Note: the PDK is modified. The flow below ran on IHP SG13G2 with a modified .lib file, in which the cells' delays, pin capacitances and power were randomly rescaled. The results are therefore not those of the original IHP SG13G2. The other PDK files (.lef, .gds, wire RC) are unchanged.

<file path="src/rtl/ldpc_feeder.sv">
// ldpc_feeder: pulls a deinterleaved frame codeword by codeword into the LDPC decoder,
// requesting CW_LEN soft bits per codeword and forwarding returned samples one cycle later.
module ldpc_feeder #(
  parameter int WID    = 6,
  parameter int CW_LEN = 9216,
  parameter int CW_NUM = 15
) (
  input  logic           clk,
  input  logic           rst_n,
  input  logic           bidin_rdy,
  input  logic           bidin_ena_out,
  input  logic [WID-1:0] bidin_dout,
  input  logic           dec_rdy,
  output logic           ldpc_req,
  output logic           ldpc_fin,
  output logic           dec_start,
  output logic           dec_din_en,
  output logic [WID-1:0] dec_din,
  output logic           dec_last,
  output logic [3:0]     cw_idx,
  output logic           frm_ovf,
  output logic           rd_err
);

  typedef enum logic [2:0] {IDLE, WAIT_DEC, REQ, DRAIN, DONE} state_t;

  localparam logic [13:0] LEN_LAST = 14'(CW_LEN - 1);
  localparam logic [13:0] LEN_FULL = 14'(CW_LEN);
  localparam logic [3:0]  IDX_LAST = 4'(CW_NUM - 1);

  state_t         state_q, state_d;
  logic [13:0]    req_cnt_q, req_cnt_d;
  logic [13:0]    rcv_cnt_q, rcv_cnt_d;
  logic [3:0]     cw_idx_q, cw_idx_d;
  logic [3:0]     to_cnt_q, to_cnt_d;
  logic           pend_q, pend_d;
  logic           ldpc_req_q, ldpc_req_d;
  logic           ldpc_fin_q, ldpc_fin_d;
  logic           dec_start_q, dec_start_d;
  logic           dec_din_en_q, dec_din_en_d;
  logic [WID-1:0] dec_din_q, dec_din_d;
  logic           dec_last_q, dec_last_d;
  logic           frm_ovf_q, frm_ovf_d;
  logic           rd_err_q, rd_err_d;
  logic           rcv_phase, accept;

  always_comb begin
    state_d      = state_q;
    req_cnt_d    = req_cnt_q;
    rcv_cnt_d    = rcv_cnt_q;
    cw_idx_d     = cw_idx_q;
    to_cnt_d     = to_cnt_q;
    pend_d       = pend_q;
    ldpc_fin_d   = 1'b0;
    dec_start_d  = 1'b0;
    dec_din_en_d = 1'b0;
    dec_din_d    = dec_din_q;
    dec_last_d   = 1'b0;
    frm_ovf_d    = frm_ovf_q;
    rd_err_d     = rd_err_q;

    // Samples are only taken while a codeword is open and not yet complete; anything else is an anomaly.
    rcv_phase = (state_q == REQ) || (state_q == DRAIN);
    accept    = bidin_ena_out && rcv_phase && (rcv_cnt_q != LEN_FULL);
    if (bidin_ena_out && !accept) rd_err_d = 1'b1;
    if (accept) begin
      rcv_cnt_d    = rcv_cnt_q + 14'd1;
      dec_din_en_d = 1'b1;
      dec_din_d    = bidin_dout;
      dec_last_d   = (rcv_cnt_q == LEN_LAST);
    end

    if (state_q != IDLE && bidin_rdy) begin
      if (pend_q) frm_ovf_d = 1'b1;
      else        pend_d    = 1'b1;
    end

    case (state_q)
      IDLE: begin
        if (bidin_rdy || pend_q) begin
          state_d = WAIT_DEC;
          pend_d  = 1'b0;
          if (bidin_rdy && pend_q) frm_ovf_d = 1'b1;
        end
      end
      WAIT_DEC: begin
        if (dec_rdy) begin
          state_d     = REQ;
          dec_start_d = 1'b1;
        end
      end
      REQ: begin
        req_cnt_d = req_cnt_q + 14'd1;
        if (req_cnt_q == LEN_LAST) begin
          state_d  = DRAIN;
          to_cnt_d = '0;
        end
      end
      DRAIN: begin
        if (rcv_cnt_q == LEN_FULL) begin
          req_cnt_d = '0;
          rcv_cnt_d = '0;
          to_cnt_d  = '0;
          if (cw_idx_q < IDX_LAST) begin
            cw_idx_d = cw_idx_q + 4'd1;
            state_d  = WAIT_DEC;
          end else begin
            state_d    = DONE;
            ldpc_fin_d = 1'b1;
          end
        end else if (bidin_ena_out) begin
          to_cnt_d = '0;
        end else if (to_cnt_q == 4'hF) begin
          // Sixteenth silent cycle: abandon the frame rather than wait forever.
          rd_err_d   = 1'b1;
          ldpc_fin_d = 1'b1;
          req_cnt_d  = '0;
          rcv_cnt_d  = '0;
          to_cnt_d   = '0;
          cw_idx_d   = '0;
          state_d    = IDLE;
        end else begin
          to_cnt_d = to_cnt_q + 4'd1;
        end
      end
      DONE: begin
        cw_idx_d = '0;
        state_d  = IDLE;
      end
      default: state_d = IDLE;
    endcase

    ldpc_req_d = (state_d == REQ);
  end

  always_ff @(posedge clk or negedge rst_n) begin
    if (!rst_n) begin
      state_q      <= IDLE;
      req_cnt_q    <= '0;
      rcv_cnt_q    <= '0;
      cw_idx_q     <= '0;
      to_cnt_q     <= '0;
      pend_q       <= 1'b0;
      ldpc_req_q   <= 1'b0;
      ldpc_fin_q   <= 1'b0;
      dec_start_q  <= 1'b0;
      dec_din_en_q <= 1'b0;
      dec_din_q    <= '0;
      dec_last_q   <= 1'b0;
      frm_ovf_q    <= 1'b0;
      rd_err_q     <= 1'b0;
    end else begin
      state_q      <= state_d;
      req_cnt_q    <= req_cnt_d;
      rcv_cnt_q    <= rcv_cnt_d;
      cw_idx_q     <= cw_idx_d;
      to_cnt_q     <= to_cnt_d;
      pend_q       <= pend_d;
      ldpc_req_q   <= ldpc_req_d;
      ldpc_fin_q   <= ldpc_fin_d;
      dec_start_q  <= dec_start_d;
      dec_din_en_q <= dec_din_en_d;
      dec_din_q    <= dec_din_d;
      dec_last_q   <= dec_last_d;
      frm_ovf_q    <= frm_ovf_d;
      rd_err_q     <= rd_err_d;
    end
  end

  assign ldpc_req   = ldpc_req_q;
  assign ldpc_fin   = ldpc_fin_q;
  assign dec_start  = dec_start_q;
  assign dec_din_en = dec_din_en_q;
  assign dec_din    = dec_din_q;
  assign dec_last   = dec_last_q;
  assign cw_idx     = cw_idx_q;
  assign frm_ovf    = frm_ovf_q;
  assign rd_err     = rd_err_q;

endmodule

</file>
<file path="config.mk">
export PLATFORM = ihp-sg13g2
export DESIGN_NAME = ldpc_feeder
export DESIGN_NICKNAME = d
export VERILOG_FILES = /design/src/rtl/ldpc_feeder.sv
export SDC_FILE = /design/constraint.sdc
export NUM_CORES = 1
export LEC_CHECK = 0
export ABC_CLOCK_PERIOD_IN_PS = 1500
export CAP_MARGIN = 5
export CORE_MARGIN = 25
export CORE_UTILIZATION = 60
export DETAILED_ROUTE_END_ITERATION = 8
export DONT_BUFFER_PORTS = 1
export LIB_FILES = /design/modified/sg13g2_stdcell_typ_1p20V_25C.lib
export PLACE_DENSITY = 0.76
export SLEW_MARGIN = 40
export SYNTH_ARGS = -nofsm -noshare
export SYNTH_HDL_FRONTEND = slang
export SYNTH_SLANG_ARGS = --single-unit
</file>
<file path="constraint.sdc">
create_clock -name clk -period 1.5 [get_ports clk]
set_input_delay 0.075 -clock clk [delete_from_list [all_inputs] [get_ports clk]]
set_output_delay 0.075 -clock clk [all_outputs]
set_load 0.1 [all_outputs]
</file>
<file path="ihp-sg13g2_excerpts/config.mk">
# Excerpt of ihp-sg13g2/config.mk
# A value set with ?= is a default, which the design's own settings replace.
export DONT_USE_CELLS += \
sg13g2_lgcp_1 \
sg13g2_sighold \
sg13g2_slgcp_1 \
sg13g2_dfrbp_2
export MIN_ROUTING_LAYER    ?= Metal2
export MAX_ROUTING_LAYER    ?= Metal5
</file>
<file path="ihp-sg13g2_excerpts/tech.lef">
# Excerpt of ihp-sg13g2/lef/sg13g2_tech.lef
LAYER Metal1
  TYPE ROUTING ;
  DIRECTION HORIZONTAL ;
  PITCH 0.42 ;
  WIDTH 0.16 ;
END Metal1
LAYER Metal2
  TYPE ROUTING ;
  DIRECTION VERTICAL ;
  PITCH 0.48 ;
  WIDTH 0.20 ;
END Metal2
LAYER Metal3
  TYPE ROUTING ;
  DIRECTION HORIZONTAL ;
  PITCH 0.42 ;
  WIDTH 0.20 ;
END Metal3
LAYER Metal4
  TYPE ROUTING ;
  DIRECTION VERTICAL ;
  PITCH 0.48 ;
  WIDTH 0.20 ;
END Metal4
LAYER Metal5
  TYPE ROUTING ;
  DIRECTION HORIZONTAL ;
  PITCH 0.42 ;
  WIDTH 0.20 ;
END Metal5
# Excerpt of ihp-sg13g2/lef/sg13g2_stdcell.lef
SITE CoreSite
  CLASS CORE ;
  SIZE 0.48 BY 3.78 ;
END CoreSite
</file>
<file path="ihp-sg13g2_excerpts/setRC.tcl">
# Excerpt of ihp-sg13g2/setRC.tcl
# Resistance in kohm and capacitance in pF, per um of wire. Final timing uses extracted values instead.
set_layer_rc -layer Metal2 -resistance 2.53519E-03 -capacitance 1.69121E-04
set_layer_rc -layer Metal3 -resistance 1.54329E-03 -capacitance 1.82832E-04
set_layer_rc -layer Metal4 -resistance 6.31424E-04 -capacitance 1.66454E-04
set_layer_rc -layer Metal5 -resistance 6.84051E-04 -capacitance 8.57431E-05
set_wire_rc -signal -resistance 2.07259E-03 -capacitance 1.73072E-04
set_wire_rc -clock -resistance 2.48603E-03 -capacitance 1.44812E-04
</file>
<file path="ihp-sg13g2_excerpts/modified/cells.lib">
/* modified .lib (not the original values) */
/* Excerpt of the modified library that the flow read. Cells: for some kinds of gate, the type with
   the most instances after synthesis of the first run. Some cells of the worst setup path after
   layout of the first run are included. Some of that path's arcs have their delay table, with only
   the index points near the path's slews and loads. The other tables are samples, cut to their
   first index points. Everything else is left out. */
/* /design/modified/sg13g2_stdcell_typ_1p20V_25C.lib (modified) */
library (sg13g2_stdcell_typ_1p20V_25C) {
  delay_model : table_lookup;
  capacitive_load_unit (1,pf);
  leakage_power_unit : "1pW";
  time_unit : "1ns";
  voltage_unit : "1V";
  input_threshold_pct_fall : 50;
  input_threshold_pct_rise : 50;
  nom_voltage : 1.2;
  output_threshold_pct_fall : 50;
  output_threshold_pct_rise : 50;
  slew_lower_threshold_pct_fall : 20;
  slew_lower_threshold_pct_rise : 20;
  slew_upper_threshold_pct_fall : 80;
  slew_upper_threshold_pct_rise : 80;
  power_lut_template (POWER_7x7ds1) {
    variable_1 : input_transition_time;
    variable_2 : total_output_net_capacitance;
  }
  lu_table_template (TIMING_DELAY_7x7ds1) {
    variable_1 : input_net_transition;
    variable_2 : total_output_net_capacitance;
  }
  power_lut_template (passive_POWER_7x1ds1) {
    variable_1 : input_transition_time;
  }
  cell (sg13g2_a21oi_1) {
    area : 9.072;
    cell_leakage_power : 65.2519;
    pin (Y) {
      direction : "output";
      function : "!((A1*A2)+B1)";
      timing () {
        related_pin : "A2";
        timing_sense : negative_unate;
        timing_type : combinational;
        cell_rise (TIMING_DELAY_7x7ds1) {
          index_1 ("0.0186, 0.0966, 0.174");
          index_2 ("0.001, 0.0234");
          values ( \
            "0.049451, 0.167806", \
            "0.0748121, 0.197673", \
            "0.0901224, 0.222728" \
          );
        }
      }
      internal_power () {
        related_pin : "B1";
        rise_power (POWER_7x7ds1) {
          index_1 ("0.0186, 0.0966");
          index_2 ("0.001, 0.0234");
          values ( \
            "0.0034615, 0.00415215", \
            "0.00336975, 0.00376802" \
          );
        }
      }
    }
    pin (A1) {
      direction : "input";
      capacitance : 0.0022303;
    }
    pin (A2) {
      direction : "input";
      capacitance : 0.00225662;
    }
    pin (B1) {
      direction : "input";
      capacitance : 0.00212993;
    }
  }
  cell (sg13g2_and4_1) {
    area : 14.5152;
    cell_leakage_power : 88.1072;
    pin (X) {
      direction : "output";
      function : "(A*B*C*D)";
      timing () {
        related_pin : "A";
        timing_sense : positive_unate;
        timing_type : combinational;
        cell_rise (TIMING_DELAY_7x7ds1) {
          index_1 ("0.0186, 0.0966");
          index_2 ("0.001, 0.0234");
          values ( \
            "0.0989912, 0.171086", \
            "0.125158, 0.197849" \
          );
        }
      }
    }
    pin (A) {
      direction : "input";
      capacitance : 0.0021091;
    }
    pin (B) {
      direction : "input";
      capacitance : 0.00222125;
    }
    pin (C) {
      direction : "input";
      capacitance : 0.00221716;
    }
    pin (D) {
      direction : "input";
      capacitance : 0.00222424;
    }
  }
  cell (sg13g2_buf_1) {
    area : 7.2576;
    cell_leakage_power : 44.1268;
    pin (X) {
      direction : "output";
      function : "A";
      timing () {
        related_pin : "A";
        timing_sense : positive_unate;
        timing_type : combinational;
        cell_rise (TIMING_DELAY_7x7ds1) {
          index_1 ("0.0186, 0.0966, 0.174");
          index_2 ("0.001, 0.0234");
          values ( \
            "0.0387667, 0.0899457", \
            "0.06472, 0.116398", \
            "0.0809546, 0.133208" \
          );
        }
      }
    }
    pin (A) {
      direction : "input";
      capacitance : 0.00224076;
    }
  }
  cell (sg13g2_dfrbpq_1) {
    area : 48.9888;
    cell_leakage_power : 336.941;
    pin (Q) {
      direction : "output";
      function : "IQ";
      timing () {
        related_pin : "CLK";
        timing_sense : non_unate;
        timing_type : rising_edge;
        cell_fall (TIMING_DELAY_7x7ds1) {
          index_1 ("0.0186, 0.0966");
          index_2 ("0.001, 0.0234, 0.039");
          values ( \
            "0.134228, 0.181933, 0.212046", \
            "0.166948, 0.214762, 0.244995" \
          );
        }
      }
    }
    pin (CLK) {
      direction : "input";
      capacitance : 0.0026312;
      internal_power () {
        rise_power (passive_POWER_7x1ds1) {
          index_1 ("0.0186, 0.0966, 0.174");
          values ( \
            "0.0166807, 0.0160974, 0.0161372" \
          );
        }
      }
    }
    pin (D) {
      direction : "input";
      capacitance : 0.00134864;
    }
    pin (RESET_B) {
      direction : "input";
      capacitance : 0.00483233;
    }
    ff (IQ,IQN) {
      clear : "RESET_B'";
      clocked_on : "CLK";
      next_state : "D";
    }
  }
  cell (sg13g2_inv_1) {
    area : 5.4432;
    cell_leakage_power : 28.9815;
    pin (Y) {
      direction : "output";
      function : "!(A)";
      timing () {
        related_pin : "A";
        timing_sense : negative_unate;
        timing_type : combinational;
        cell_rise (TIMING_DELAY_7x7ds1) {
          index_1 ("0.0186, 0.0966, 0.174");
          index_2 ("0.001, 0.0234");
          values ( \
            "0.0257059, 0.106121", \
            "0.0497917, 0.159224", \
            "0.0618241, 0.201288" \
          );
        }
      }
    }
    pin (A) {
      direction : "input";
      capacitance : 0.00283878;
    }
  }
  cell (sg13g2_mux2_1) {
    area : 18.144;
    cell_leakage_power : 91.1454;
    pin (X) {
      direction : "output";
      function : "(!S*A0)+(S*A1)";
      timing () {
        related_pin : "A0";
        timing_sense : positive_unate;
        timing_type : combinational;
        cell_rise (TIMING_DELAY_7x7ds1) {
          index_1 ("0.0186, 0.0966");
          index_2 ("0.001, 0.0234, 0.039");
          values ( \
            "0.074652, 0.141382, 0.183326", \
            "0.108209, 0.175254, 0.217289" \
          );
        }
      }
    }
    pin (A0) {
      direction : "input";
      capacitance : 0.00216883;
    }
    pin (A1) {
      direction : "input";
      capacitance : 0.00225;
    }
    pin (S) {
      direction : "input";
      capacitance : 0.00393924;
    }
  }
  cell (sg13g2_nand2_1) {
    area : 7.2576;
    cell_leakage_power : 32.4982;
    pin (Y) {
      direction : "output";
      function : "!(A*B)";
    }
    pin (A) {
      direction : "input";
      capacitance : 0.00242418;
    }
    pin (B) {
      direction : "input";
      capacitance : 0.00250162;
    }
  }
  cell (sg13g2_nand3b_1) {
    area : 12.7008;
    pin (Y) {
      direction : "output";
      function : "!(!A_N*B*C)";
      timing () {
        related_pin : "A_N";
        timing_sense : positive_unate;
        timing_type : combinational;
        cell_fall (TIMING_DELAY_7x7ds1) {
          index_1 ("0.0186, 0.0966, 0.174");
          index_2 ("0.001, 0.0234");
          values ( \
            "0.0746251, 0.209776", \
            "0.105555, 0.240724", \
            "0.124589, 0.259831" \
          );
        }
      }
    }
    pin (A_N) {
      direction : "input";
      capacitance : 0.00186695;
    }
    pin (B) {
      direction : "input";
      capacitance : 0.0024974;
    }
    pin (C) {
      direction : "input";
      capacitance : 0.00251147;
    }
  }
  cell (sg13g2_nand4_1) {
    area : 10.8864;
    pin (Y) {
      direction : "output";
      function : "!(A*B*C*D)";
      timing () {
        related_pin : "C";
        timing_sense : negative_unate;
        timing_type : combinational;
        cell_fall (TIMING_DELAY_7x7ds1) {
          index_1 ("0.0966, 0.174, 0.3294");
          index_2 ("0.001, 0.0234");
          values ( \
            "0.102743, 0.28136", \
            "0.120308, 0.306907", \
            "0.146252, 0.352791" \
          );
        }
      }
    }
    pin (A) {
      direction : "input";
      capacitance : 0.00241167;
    }
    pin (B) {
      direction : "input";
      capacitance : 0.00252869;
    }
    pin (C) {
      direction : "input";
      capacitance : 0.00254442;
    }
    pin (D) {
      direction : "input";
      capacitance : 0.00251945;
    }
  }
  cell (sg13g2_nor2_1) {
    area : 7.2576;
    cell_leakage_power : 43.1202;
    pin (Y) {
      direction : "output";
      function : "!(A+B)";
    }
    pin (A) {
      direction : "input";
      capacitance : 0.00246295;
    }
    pin (B) {
      direction : "input";
      capacitance : 0.00236444;
    }
  }
  cell (sg13g2_nor4_2) {
    area : 21.7728;
    pin (Y) {
      direction : "output";
      function : "!(A+B+C+D)";
      timing () {
        related_pin : "B";
        timing_sense : negative_unate;
        timing_type : combinational;
        cell_rise (TIMING_DELAY_7x7ds1) {
          index_1 ("0.0966, 0.174, 0.3294");
          index_2 ("0.001, 0.0468, 0.078");
          values ( \
            "0.100147, 0.31001, 0.450521", \
            "0.112696, 0.326148, 0.466956", \
            "0.129987, 0.356749, 0.498315" \
          );
        }
      }
    }
    pin (A) {
      direction : "input";
      capacitance : 0.00466469;
    }
    pin (B) {
      direction : "input";
      capacitance : 0.0046309;
    }
    pin (C) {
      direction : "input";
      capacitance : 0.00459437;
    }
    pin (D) {
      direction : "input";
      capacitance : 0.00448252;
    }
  }
  cell (sg13g2_o21ai_1) {
    area : 9.072;
    cell_leakage_power : 81.0496;
    pin (Y) {
      direction : "output";
      function : "!((A1+A2)*B1)";
      timing () {
        related_pin : "A1";
        timing_sense : negative_unate;
        timing_type : combinational;
        cell_rise (TIMING_DELAY_7x7ds1) {
          index_1 ("0.0186, 0.0966, 0.174");
          index_2 ("0.001, 0.0234, 0.039");
          values ( \
            "0.082215, 0.275061, 0.40711", \
            "0.117278, 0.314919, 0.447317", \
            "0.140077, 0.349031, 0.481913" \
          );
        }
      }
      internal_power () {
        related_pin : "B1";
        rise_power (POWER_7x7ds1) {
          index_1 ("0.0186, 0.0966, 0.174");
          index_2 ("0.001, 0.0234, 0.039");
          values ( \
            "0.00253743, 0.0033069, 0.00329548", \
            "0.00230764, 0.00295326, 0.00301165", \
            "0.0025298, 0.00273652, 0.00294082" \
          );
        }
      }
    }
    pin (A1) {
      direction : "input";
      capacitance : 0.00313554;
    }
    pin (A2) {
      direction : "input";
      capacitance : 0.00310676;
    }
    pin (B1) {
      direction : "input";
      capacitance : 0.00298496;
    }
  }
  cell (sg13g2_or3_1) {
    area : 12.7008;
    cell_leakage_power : 47.55;
    pin (X) {
      direction : "output";
      function : "(A+B+C)";
      timing () {
        related_pin : "C";
        timing_sense : positive_unate;
        timing_type : combinational;
        cell_fall (TIMING_DELAY_7x7ds1) {
          index_1 ("0.174, 0.3294");
          index_2 ("0.001, 0.0234");
          values ( \
            "0.200525, 0.294072", \
            "0.243251, 0.339476" \
          );
        }
      }
    }
    pin (A) {
      direction : "input";
      capacitance : 0.00230886;
    }
    pin (B) {
      direction : "input";
      capacitance : 0.00224959;
    }
    pin (C) {
      direction : "input";
      capacitance : 0.00213874;
    }
  }
  cell (sg13g2_xnor2_1) {
    area : 14.5152;
    cell_leakage_power : 114.913;
    pin (Y) {
      direction : "output";
      function : "!(A^B)";
      timing () {
        related_pin : "A";
        timing_sense : non_unate;
        timing_type : combinational;
        cell_rise (TIMING_DELAY_7x7ds1) {
          index_1 ("0.0186, 0.0966");
          index_2 ("0.001, 0.0234, 0.039");
          values ( \
            "0.0440608, 0.150996, 0.223841", \
            "0.0663696, 0.177052, 0.250192" \
          );
        }
      }
    }
    pin (A) {
      direction : "input";
      capacitance : 0.00612775;
    }
    pin (B) {
      direction : "input";
      capacitance : 0.00554626;
    }
  }
}
</file>
# results with the modified .lib
* After elaboration in Yosys (flattened, before gate mapping)
Cells that the tools add are included.
** Word-level totals
- RAM bits :: 0
- Latch bits :: 0
- Word-level logic and storage cells :: 97
- Input bits :: 11
- Memories :: 0
- Register bits after elaboration :: 53
- Output and inout port bits :: 17
- Memory bits (read-only) :: 0
** Operators by class
- Shifts and indexed selects :: 0
- Div/mod/pow operators :: 0
- Muxes and demuxes :: 49
- Add/sub/neg operators :: 4
- Reduce and logical (&&, ||, !) cells :: 15
- Multiply operators :: 0
- Bitwise gates (word level) :: 0
- Equal/unequal tests :: 14
- Order comparisons :: 1
** Operators with widths (number)
- 14-bit two-way mux :: 8
- 14-bit == test, second input constant :: 3
- 4-bit two-way mux :: 8
- 14-bit by 1-bit adder with 14-bit output, second input constant :: 2
- 14-bit case mux with 2 select lines :: 1
- 1-bit two-way mux :: 22
- 3-bit two-way mux :: 7
- 4-bit case mux with 2 select lines :: 2
- 14-bit inequality test, second input constant :: 1
- 3-bit case mux with 4 select lines :: 1
- 3-bit by 2-bit == test with 1-bit output, second input constant :: 3
- 4-bit by 1-bit adder with 4-bit output, second input constant :: 2
- 3-bit by 2-bit inequality test with 1-bit output, second input constant :: 2
- 1-bit logical AND :: 5
- 4-bit == test, second input constant :: 1
- 4-bit < comparator, second input constant :: 1
- 4-bit AND reduction :: 1
- 2-bit nonzero test :: 2
- 3-bit by 1-bit == test with 1-bit output, second input constant :: 1
- 3-bit == test, second input constant :: 1
- 3-bit logical NOT :: 1
- 3-bit by 1-bit inequality test with 1-bit output, second input constant :: 1
- 3-bit AND reduction :: 1
- 3-bit nonzero test :: 1
- 4 further kinds :: 5

* Depth between registers and ports, before layout
Gate-level depths: netlist of the first run.
- Depth in word-level cells :: 11
- Gate-level depth with buffers :: 7
- Mapped depth without buffers :: 6

* Least setup slack after synthesis of the first run
Ideal clock, no wire load.
- Path kind :: flip-flop to flip-flop
- Start :: register state_q[1]
- End :: register rcv_cnt_q[13]
- Stages on the path, launching flop included :: 6
- Data required time :: 1.394 ns
- Period minus slack after synthesis :: 1.084 ns
- Buffers on the path :: 0
- Slack :: 0.416 ns
- Setup time :: 0.106 ns
- Arrival time :: 0.978 ns
- Path through :: dfrbpq_1 nand3b_1 nor4_2 nand4_1 or3_1 a21oi_1
** On the way
- Word-level cells in the longest chain between the ends :: 9
- Elaborated cells between the ends (all ways) :: 10
- Those cells by class :: 2 x eq/ne; 5 x mux; 3 x reduce/logical
** Ends and longest elaborated chain
- start: declaration :: line 31 : state_t state_q, state_d;
- start signal: assignment :: line 153 : state_q <= state_d;
- 3-bit by 2-bit == test with 1-bit output (on tied branches) :: line 63, 78
- 1-bit logical OR :: line 63 : rcv_phase = (state_q == REQ) || (state_q == DRAIN);
- 1-bit logical AND (2 in a row) :: line 64 : accept = bidin_ena_out && rcv_phase && (rcv_cnt_q != LEN_FULL);
- 14-bit two-way mux :: line 66 : if (accept) begin
- 14-bit two-way mux :: line 113 : end else if (to_cnt_q == 4'hF) begin
- 14-bit two-way mux :: line 111 : end else if (bidin_ena_out) begin
- 14-bit two-way mux :: line 100 : if (rcv_cnt_q == LEN_FULL) begin
- 14-bit two-way mux * :: line 78 : case (state_q)
- named net rcv_cnt_d[13] :: line 33 : logic [13:0] rcv_cnt_q, rcv_cnt_d;
- end signal: assignment :: line 155 : rcv_cnt_q <= rcv_cnt_d;
- end: declaration :: line 33
The timed path passes the listed nets; every way through them passes the cells marked *.
A chain may end at the register's enable or synchronous reset.

* Final worst setup path of the first run
- Start :: register state_q[2]
- End :: register rcv_cnt_q[13]
Same word-level chain as after synthesis.

* Cells and area after synthesis of the first run, for the excerpt's cell types
** Cells by type
- dfrbpq_1 :: number 53, area 2596.4 µm²
- o21ai_1 :: number 25, area 226.8 µm²
- nor2_1 :: number 22, area 159.7 µm²
- nand2_1 :: number 20, area 145.2 µm²
- a21oi_1 :: number 19, area 172.4 µm²
- nand4_1 :: number 12, area 130.6 µm²
- inv_1 :: number 11, area 59.9 µm²
- nand3b_1 :: number 9, area 114.3 µm²
- mux2_1 :: number 8, area 145.2 µm²
- or3_1 :: number 8, area 101.6 µm²
- xnor2_1 :: number 6, area 87.1 µm²
- buf_1 :: number 6, area 43.5 µm²
- and4_1 :: number 4, area 58.1 µm²
- nor4_2 :: number 2, area 43.5 µm²
- types not in the excerpt (14) :: number 63, area 685.8 µm²
- all cells :: number 268, area 4770.0 µm²

* Worst setup path after layout of the first run, arc by arc
Loads are pin plus wire capacitance. Wire resistance can move a delay away from a plain table lookup.
** Launch
- Path kind :: flip-flop to flip-flop
- Launch clock arrival :: 0.1693 ns
** Arcs
- dfrbpq_1 :: arc CLK to Q, edges rise to fall, input wire delay 0.0000 ns, input slew 0.0354 ns, load 0.0278 pF, arc delay 0.1972 ns
- nand3b_1 :: arc A_N to Y, edges fall to fall, input wire delay 0.0002 ns, input slew 0.0789 ns, load 0.0157 pF, arc delay 0.1872 ns
- nor4_2 :: arc B to Y, edges fall to rise, input wire delay 0.0002 ns, input slew 0.1477 ns, load 0.0291 pF, arc delay 0.2382 ns
- nand4_1 :: arc C to Y, edges rise to fall, input wire delay 0.0005 ns, input slew 0.2242 ns, load 0.0130 pF, arc delay 0.2321 ns
- or3_1 :: arc C to X, edges fall to fall, input wire delay 0.0001 ns, input slew 0.1808 ns, load 0.0029 pF, arc delay 0.2103 ns
- a21oi_1 :: arc A2 to Y, edges fall to rise, input wire delay 0.0000 ns, input slew 0.0446 ns, load 0.0022 pF, arc delay 0.0643 ns
** At the end point
- Arrival time :: 1.2997 ns
- Data required time :: 1.5664 ns
- Slack :: 0.2666 ns

# results with the modified .lib
==> qor.yml, run 1 <==
outcome: "finished, violations left"
violations: "negative hold slack"
clock_skew_ns: 0.00404
postCtsSetupRepairBufs: 0
worstPathRequired_ns: 1.57
grt_max_degree: 54
fin_tns_setup_ns: 0
ir_worst_vdd_mv: 6.92
seqPwrFrac: 0.733
netlist_area_um2: 4770
clkLatencyLatePin_ns: 0.17
pwr-share-clk: 0.137
startpoint: "state_q[2]"
r2r-start: "state_q[2]"
setup_viol: 0
grtUsageTotal: 0.0536
combPwrFrac: 0.131
clk_pin_slew_ns: 0.04
hold_buffers: 1
rows: 23
reg2reg_to: "rcv_cnt_q[13]"
n_antenna_cell: 0
p_sw_frac: 0.169
wl_metal3_um: 3420
crit_type: "reg2reg"
drc_errors: 0
topRoutingLayerUsed: "Metal5"
period_share: 0.822
grt_pass1_vias: 2004
antenna_found_initial: 0
period_needed_ns: 1.23
worst_setup_path_start_kind: "register"
crit_path_max_fanout: 8
area_growth_pct: 5.63
reg2reg_depth: 5
layout_commonest_cell: "dfrbpq_1"
tightest_slew_ns: 0.388
synth.ff_latch_count: 53
yosys_warnings: 1
rsz0062_at_grt: "false"
p_leak_nw: 102
dp_hpwl_um: 5440
postRouteWirelength_um: 7410
slew_viol_final: 0
die_h_um: 139
ant_nets: 0
drv_fanout: 0
ios: 28
drive_above_1_share: 0.0410
port_buffers: 0
fmax_mhz: 811
power_density_nw_per_um2: 968
cts_resized: 0
clock_path_buffers: 2
cts_tree: "done"
power_mw: 4.88
wl_metal4_um: 146
vias: 2002
via_per_inst: 6.83
cts_sinks: 53
htree_levels: 3
fill_cells: 361
start_util: 0.621
relSlewSlack: 0.845
synth.yosys.seq_area_share: 0.544
synthDistinctLibCells: 28
fin_util: 0.656
first_pass_iters: 4
synthFlopType: "dfrbpq_1"
worstSetupEndpointType: "register"
drt_iter0_drc: 151
ff2ff_setup_slack_ns: 0.27
coreArea_um2: 7680
layout_common_cells: "53 x dfrbpq_1, 25 x o21ai_1, 22 x nor2_1, 20 x nand2_1, 19 x a21oi_1"
holdWs_ns: -0.00582
cts_buffers: 9
gp_congestion: 0.504
cts-root-buf: "buf_4"
power.switching_mw: 0.826
internal_power_mw: 4.05
avgRoutedWirePerCell_um: 25.3
dieArea_um2: 19400
grt_pass1_wl_um: 12200
hold_class: "in2async"
taps: 0
cap_violations: 0
synth_fp_nets: 279
wl_metal2_um: 3840
grt-ovfl-total: 0
nets: 303
die_w_um: 139
hold_viol: 14
avgSynthCellArea_um2: 17.8
syn_inst: 268
crit_arrival_ns: 1.30
area by class of cell:
class / instances / area (um2) / area share
multi-input combinational: 198 / 2070 / 0.411
clock buffer: 9 / 131 / 0.0259
clock inverter: 3 / 16.3 / 0.00324
sequential: 53 / 2600 / 0.515
timing repair buffer: 19 / 165 / 0.0328
inverter: 11 / 59.9 / 0.0119
worst max-delay path, cell delays in order, from the launching register on:
cell and delay [ns]:
dfrbpq_1 0.20, nand3b_1 0.19, nor4_2 0.24, nand4_1 0.23, or3_1 0.21, a21oi_1 0.06
cells by family after synthesis:
kind of cell | after synthesis | synth area share
multiplexers | 8 | 0.0304
buffers and inverters | 17 | 0.0217
AO/OA/AOI/OAI | 57 | 0.119
flip-flops | 53 | 0.544
AND/OR/NAND/NOR | 121 | 0.248
XOR/XNOR | 12 | 0.0365
power by group through the flow:
stage | Sequential [mW] | Combinational (mW) | Clock, mW
final | 3.57 | 0.639 | 0.666
after global routing | 3.60 | 0.704 | 0.737
after CTS | 3.57 | 0.633 | 0.684
after detailed placement | 3.60 | 0.626 | 0
after global placement | 3.60 | 0.617 | 0
after floorplan | 3.58 | 0.497 | 0
per-layer routing:
metal | vias up | global-route usage
Metal1 | 1057 | -
Metal2 | 898 | 0.133
Metal3 | 45 | 0.0865
Metal4 | 2 | 0
Metal5 | - | 0
sequential cells by signal (all words and copies together), names as in the netlist, 3 cells and up:
name / flops
rcv_cnt_q: 14
req_cnt_q: 14
dec_din: 6
cw_idx: 4
to_cnt_q: 4
state_q: 3
metrics by stage:
step           worst slack (ns)  cell area [um2]  cells
2_1_floorplan             0.416             4770    268
3_3_place_gp              0.317             4840    278
3_5_place_dp              0.290             4840    278
4_1_cts                   0.274             5010    291
5_1_grt                   0.157             5040    293
6_report                  0.267             5040    293
cells in the mapped netlist (4+ instances only):
cell type	count	area, um2
xnor2_1	6	87.1
nand3b_1	9	114
and2_1	4	36.3
buf_1	6	43.5
nand4_1	12	131
and4_1	4	58.1
or3_1	8	102
inv_1	11	59.9
mux2_1	8	145
a21o_1	9	114
nand2_1	20	145
nor3_1	7	63.5
nor4_1	6	65.3
o21ai_1	25	227
xor2_1	6	87.1
nor2_1	22	160
dfrbpq_1	53	2600
nand3_1	14	127
a21oi_1	19	172
worst max-delay path by stage:
stage and end:
3_3_place_gp rcv_cnt_q[13], 4_1_cts rcv_cnt_q[13], 5_1_grt req_cnt_q[3], 3_5_place_dp rcv_cnt_q[13], 2_1_floorplan rcv_cnt_q[13], 6_report rcv_cnt_q[13]
No activity file was read; power rests on OpenSTA's default activity.
==> run 2: changes to the inputs <==
--- a/config.mk
+++ b/config.mk
@@ -5,14 +5,15 @@
 export SDC_FILE = /design/constraint.sdc
 export NUM_CORES = 1
 export LEC_CHECK = 0
-export ABC_CLOCK_PERIOD_IN_PS = 1500
+export ABC_AREA = 1
+export ABC_CLOCK_PERIOD_IN_PS = 1260
 export CAP_MARGIN = 5
 export CORE_MARGIN = 25
 export CORE_UTILIZATION = 60
 export DETAILED_ROUTE_END_ITERATION = 8
 export DONT_BUFFER_PORTS = 1
 export LIB_FILES = /design/modified/sg13g2_stdcell_typ_1p20V_25C.lib
-export PLACE_DENSITY = 0.76
+export PLACE_DENSITY = 0.77
 export SLEW_MARGIN = 40
 export SYNTH_ARGS = -nofsm -noshare
 export SYNTH_HDL_FRONTEND = slang
==> constraint.sdc (replaced) <==
create_clock -name clk -period 1.26 [get_ports clk]
set_input_delay 0.063 -clock clk [delete_from_list [all_inputs] [get_ports clk]]
set_output_delay 0.063 -clock clk [all_outputs]
set_load 0.1 [all_outputs]
# results with the modified .lib
==> qor.yml, run 2 <==
post_dp_cell_area_um2: 4670  # was 4840 um2
postRouteWirelength_um: 7530  # was 7410 um
crit_path_max_fanout: 4  # was 8
port_buffers: 0  # unchanged
clock_skew_ns: 0.00424  # was 0.00404 ns
gp_congestion: 0.482  # was 0.504
crit_family: "simple AND/OR/NAND/NOR gates"  # unchanged
synth_area_leader_cell: "dfrbpq_1"  # unchanged
synth_top_area_share: 0.578  # was 0.544
drive_above_1_share: 0.160  # was 0.0410
slew_viol_final: 0  # unchanged
dp_hpwl_um: 4890  # was 5440 um
grtUsageTotal: 0.0510  # was 0.0536
outcome: "finished, violations left"  # unchanged
syn_inst: 279  # was 268
synth_fp_nets: 290  # was 279
setup_slack_ns: -0.0372  # was 0.267 ns
synth.ff_latch_count: 53  # unchanged
pwr-share-clk: 0.114  # was 0.137
drc_errors: 0  # unchanged
clkLatencyLatePin_ns: 0.17  # about the same
fin_tns_setup_ns: -0.0633  # was 0 ns
avgRoutedWirePerCell_um: 21.6  # was 25.3 um
antenna_found_initial: 0  # unchanged
cts-root-buf: "buf_4"  # unchanged
fill_cells: 310  # was 361
drv_fanout: 2  # was 0
fmax_mhz: 771  # was 811 MHz
avgSynthCellArea_um2: 16.1  # was 17.8 um2
area_growth_pct: 17.6  # was 5.63%
p_sw_frac: 0.216  # was 0.169
worstSetupEndpointType: "register"  # unchanged
violations: "max-fanout violations, negative setup slack"  # was negative hold slack
dieArea_um2: 18600  # was 19400 um2
via_per_inst: 5.73  # was 6.83
setup_viol: 2  # was 0
crit_chain: "inv_4 -> nand2_2 -> nor2b_2 -> nand3_1 -> nor4_2 -> nand3_1 -> nor4_2 -> nand3_1 -> buf_2 -> nor3_2 -> buf_1 -> nor3_2"  # was nand3b_1 -> nor4_2 -> nand4_1 -> or3_1 -> a21oi_1
start_util: 0.629  # was 0.621
power_mw: 6.94  # was 4.88 mW
crit_arrival_ns: 1.37  # was 1.30 ns
die_h_um: 137  # was 139 um
worst_setup_path_start_kind: "register"  # unchanged
internal_power_mw: 5.44  # was 4.05 mW
n_antenna_cell: 0  # unchanged
cts_sinks: 53  # unchanged
critPathBufInv: 3  # was 0
clk_pin_slew_ns: 0.04  # about the same
layout_commonest_cell: "inv_1"  # was dfrbpq_1
synthDistinctLibCells: 26  # was 28
hold_viol: 0  # was 14
multiInputGateArea_um2: 1670  # was 2070 um2
ios: 28  # unchanged
synth.yosys.seq_area_share: 0.578  # was 0.544
layout_common_cells: "53 x inv_1, 45 x buf_1, 42 x nor2_1, 40 x dfrbpq_1, 24 x nor3_1"  # was 53 x dfrbpq_1, 25 x o21ai_1, 22 x nor2_1, 20 x nand2_1, 19 x a21oi_1
first_pass_iters: 4  # unchanged
grt_pass1_vias: 1928  # was 2004
worstPathRequired_ns: 1.33  # was 1.57 ns
period_share: 1.03  # was 0.822
synth_area_leaders: "dfrbpq_1 58%, nor2_1 7.6%, inv_1 6.4%"  # was dfrbpq_1 54%, o21ai_1 4.8%, a21oi_1 3.6%
rows: 22  # was 23
tightest_slew_ns: 0.436  # was 0.388 ns
power.switching_mw: 1.50  # was 0.826 mW
register_area_um2: 2620  # was 2600 um2
clock_path_buffers: 2  # unchanged
combPwrFrac: 0.231  # was 0.131
vias: 2000  # was 2002
crit_top_cell: "nand3_1"
slowest_delay_ns: 0.17  # was 0.24 ns
htree_levels: 3  # unchanged
crit_type: "reg2reg"  # unchanged
hold_class: "in2reg"  # was in2async
drt_iter0_drc: 152  # was 151
crit_slowest_cell: "dfrbpq_2"  # was nor4_2
relSlewSlack: 0.826  # was 0.845
holdWs_ns: 0.0205  # was -0.00582 ns
cap_violations: 0  # unchanged
p_leak_nw: 77.9  # was 102 nW
stdcell_area_um2: 5280  # was 5040 um2
ant_nets: 0  # unchanged
rsz0062_at_grt: "true"  # was false
coreArea_um2: 7150  # was 7680 um2
ir_worst_vdd_mv: 7.33  # was 6.92 mV
grt-ovfl-total: 0  # unchanged
cts_tree: "done"  # unchanged
grt_pass1_wl_um: 10700  # was 12200 um
period_needed_ns: 1.30  # was 1.23 ns
taps: 0  # unchanged
yosys_warnings: 1  # unchanged
cts_buffers: 9  # unchanged
power_density_nw_per_um2: 1310  # was 968 nW/um2
synthFlopType: "dfrbpq_1"  # unchanged
synth_common_cells: "53 x dfrbpq_1, 53 x inv_1, 47 x nor2_1, 25 x nor3_1, 23 x nand2_1"  # was 53 x dfrbpq_1, 25 x o21ai_1, 22 x nor2_1, 20 x nand2_1, 19 x a21oi_1
die_w_um: 137  # was 139 um
nets: 359  # was 303
netlist_area_um2: 4490  # was 4770 um2
grt_max_degree: 46  # was 54
seqPwrFrac: 0.655  # was 0.733
[run 2: worst register-to-register path, stage by stage (launching register included)]
cell and delay, ns:
dfrbpq_2 0.17, inv_4 0.04, nand2_2 0.06, nor2b_2 0.04, nand3_1 0.10, nor4_2 0.14, nand3_1 0.14, nor4_2 0.13
nand3_1 0.11, buf_2 0.09, nor3_2 0.08, buf_1 0.07, nor3_2 0.02
[run 2: routing by layer]
| layer | vias to the layer above | global-route usage | wire length [um] |
|---|---|---|---|
| Metal1 | 1077 | - | - |
| Metal2 | 884 | 0.127 | 3990 |
| Metal3 | 39 | 0.0817 | 3290 |
| Metal4 | 0 | 0 | 255 |
| Metal5 | - | 0 | 0 |
[run 2: worst paths after layout]
check                              start       endpoint  slack, ns  cells after the start
max in group asynchronous          rst_n   rcv_cnt_q[3]       0.58                      1
setup / recovery              state_q[2]  rcv_cnt_q[12]      -0.04                     12
min in group asynchronous          rst_n   rcv_cnt_q[1]       0.31                      1
hold reg to reg                  frm_ovf        frm_ovf       0.25                      1
setup reg to reg              state_q[2]  rcv_cnt_q[12]      -0.04                     12
hold / removal             bidin_dout[3]     dec_din[3]       0.02                      1
[run 2: layout make-up]
cell class	count	share of cell area
Sequential cell	53	0.496
Timing Repair Buffer	59	0.102
Multi-Input combinational cell	171	0.316
Clock buffer	9	0.0247
Clock inverter	3	0.00309
Inverter	54	0.0577
[run 2: through the flow]
step	setup WS, ns	utilization	std cells
final	-0.0372	0.739	349
after global routing	-0.157	0.739	349
after CTS	0.0226	0.685	319
after detailed placement	-0.0151	0.653	303
after global placement	-0.00125	0.653	303
after floorplan	0.0571	-	279
[run 2: timing repair]
action,CTS,global route
setup buffers,0,22
endpoints found under the hold margin,8,18
setup endpoints to repair,6,24
resized for setup,3,32
pin swaps,0,8
hold buffers,4,8
[run 2: kinds of logic after synthesis]
| logic type | after synthesis | share of synthesized area |
|---|---|---|
| buffers and inverters | 55 | 0.0682 |
| AOI/OAI and AO/OA | 29 | 0.0633 |
| DFF | 53 | 0.578 |
| muxes | 6 | 0.0242 |
| xor gates and xnor gates | 1 | 0.00323 |
| and+or+nand+nor | 135 | 0.263 |
[run 2: power groups by stage]
| stage | Combinational (mW) | Sequential (mW) | Clock [mW] |
|---|---|---|---|
| 2_1_floorplan | 0.722 | 4.91 | 0 |
| 3_3_place_gp | 1.39 | 4.54 | 0 |
| 3_5_place_dp | 1.41 | 4.55 | 0 |
| 4_1_cts | 1.43 | 4.51 | 0.808 |
| 5_1_grt | 1.74 | 4.57 | 0.874 |
| 6_report | 1.60 | 4.54 | 0.791 |
==> run 3: changes to the inputs <==
==> constraint.sdc (replaced) <==
create_clock -name clk -period 1.26 [get_ports clk]
set_input_delay 0.126 -clock clk [delete_from_list [all_inputs] [get_ports clk]]
set_output_delay 0.126 -clock clk [all_outputs]
set_load 0.1 [all_outputs]
# results with the modified .lib
==> qor.yml, run 3 (same netlist as run 2, synthesis figures left out) <==
outcome: "finished, violations left"  # unchanged
violations: "negative setup slack"  # was max-fanout violations, negative setup slack
period_needed_ns: 1.30  # about the same
drive_above_1_share: 0.166  # was 0.160
crit_slowest_cell: "dfrbpq_2"  # unchanged
power_density_nw_per_um2: 1350  # was 1310 nW/um2
port_buffers: 0  # unchanged
crit_top_cell: "nand3_1"  # unchanged
cts_tree: "done"  # unchanged
coreArea_um2: 7150  # unchanged
area_growth_pct: 13.2  # was 17.6%
tightest_slew_ns: 0.367  # was 0.436 ns
clk_pin_slew_ns: 0.04  # about the same
die_w_um: 137  # unchanged
worstPathRequired_ns: 1.33  # about the same
rsz0062_at_grt: "true"  # unchanged
stdcell_area_um2: 5090  # was 5280 um2
nets: 347  # was 359
drc_errors: 0  # unchanged
hold_buffers: 0  # was 4
cap_violations: 0  # unchanged
crit_chain: "nor2_1 -> nand2_2 -> nor2_1 -> nand2_2 -> nand3_1 -> nor4_2 -> nand3_1 -> nor4_2 -> nand3_1 -> buf_2 -> nor3_2 -> buf_1 -> nor3_2"  # was inv_4 -> nand2_2 -> nor2b_2 -> nand3_1 -> nor4_2 -> nand3_1 -> nor4_2 -> nand3_1 -> buf_2 -> nor3_2 -> buf_1 -> nor3_2
drt_iter0_drc: 136  # was 152
hold_viol: 0  # unchanged
ir_worst_vdd_mv: 7.88  # was 7.33 mV
clock_skew_ns: 0.00389  # was 0.00424 ns
taps: 0  # unchanged
post_dp_cell_area_um2: 4670  # unchanged
grt-ovfl-total: 0  # unchanged
grt_max_degree: 54  # was 46
drv_fanout: 0  # was 2
dieArea_um2: 18600  # unchanged
clkLatencyLatePin_ns: 0.17  # about the same
n_antenna_cell: 0  # unchanged
period_share: 1.03  # about the same
vias: 1919  # was 2000
place_ws_ns: -0.0151  # unchanged
crit_type: "reg2reg"  # unchanged
gp_congestion: 0.482  # unchanged
relSlewSlack: 0.854  # was 0.826
layout_common_cells: "53 x inv_1, 45 x buf_1, 42 x nor2_1, 40 x dfrbpq_1, 24 x nor3_1"  # unchanged
power_mw: 6.88  # was 6.94 mW
wl_metal2_um: 3730  # was 3990 um
critPathBufInv: 2  # was 3
via_per_inst: 5.69  # was 5.73
start_util: 0.629  # unchanged
dp_hpwl_um: 4890  # unchanged
first_pass_iters: 4  # unchanged
worst_setup_path_start_kind: "register"  # unchanged
setup_viol: 2  # unchanged
cts_buffers: 9  # unchanged
fin_tns_setup_ns: -0.0597  # was -0.0633 ns
rows: 22  # unchanged
layout_commonest_cell: "inv_1"  # unchanged
slew_viol_final: 0  # unchanged
holdWs_ns: 0.0438  # was 0.0205 ns
wl_metal3_um: 3070  # was 3290 um
topRoutingLayerUsed: "Metal4"  # unchanged
die_h_um: 137  # unchanged
ios: 28  # unchanged
grtUsageTotal: 0.0498  # was 0.0510
slowest_delay_ns: 0.17  # about the same
cts-root-buf: "buf_4"  # unchanged
crit_path_max_fanout: 4  # unchanged
setup_slack_ns: -0.0352  # was -0.0372 ns
fmax_mhz: 772  # was 771 MHz
postRouteWirelength_um: 6990  # was 7530 um
crit_arrival_ns: 1.37  # about the same
ant_nets: 0  # unchanged
avgRoutedWirePerCell_um: 20.7  # was 21.6 um
grt_pass1_wl_um: 10400  # was 10700 um
grt_pass1_vias: 1896  # was 1928
crit_family: "simple AND/OR/NAND/NOR gates"  # unchanged
cts_sinks: 53  # unchanged
wl_metal4_um: 200  # was 255 um
hold_class: "in2async"  # was in2reg
worstSetupEndpointType: "register"  # unchanged
antenna_found_initial: 0  # unchanged
p_leak_nw: 81.6  # was 77.9 nW
htree_levels: 3  # unchanged
clock_path_buffers: 2  # unchanged
[run 3: layout make-up]
cell class	instances	area, um2
fillers	330	2060
inverters	54	305
clock buffers	9	131
multi-input cells	171	1670
flip-flops and latches	53	2620
clock inverters	3	16.3
repair buffers	47	345
[run 3: layer usage]
| metal | global-route usage | up-vias |
|---|---|---|
| Metal1 | - | 1054 |
| Metal2 | 0.123 | 836 |
| Metal3 | 0.0809 | 29 |
| Metal4 | 0 | 0 |
| Metal5 | 0 | - |
[run 3: worst paths after layout]
kind | start | to | slack [ns] | depth (start not counted)
setup / recovery | rcv_cnt_q[11] | rcv_cnt_q[12] | -0.04 | 13
hold / removal | rst_n | req_cnt_q[2] | 0.04 | 0
setup reg to reg | rcv_cnt_q[11] | rcv_cnt_q[12] | -0.04 | 13
hold reg to reg | frm_ovf | frm_ovf | 0.24 | 1
max in group asynchronous | rst_n | dec_din[0] | 1.18 | 0
min in group clk | bidin_rdy | frm_ovf | 0.06 | 1
[run 3: report_power, final]
group | switching, mW | internal, mW
Clock | 0.338 | 0.461
Sequential | 0.235 | 4.31
Combinational | 0.899 | 0.639
[run 3: timing repair]
item / in CTS / in global routing
gates resized for setup: 3 / 32
setup endpoints to repair: 6 / 24
setup buffers: 0 / 22
pin swaps: 0 / 8
[run 3: stage by stage]
stage                     instances   util
after global placement          303  0.653
after global routing            337  0.712
after detailed placement        303  0.653
after CTS                       315  0.676
final                           337  0.712
after floorplan                 279      -
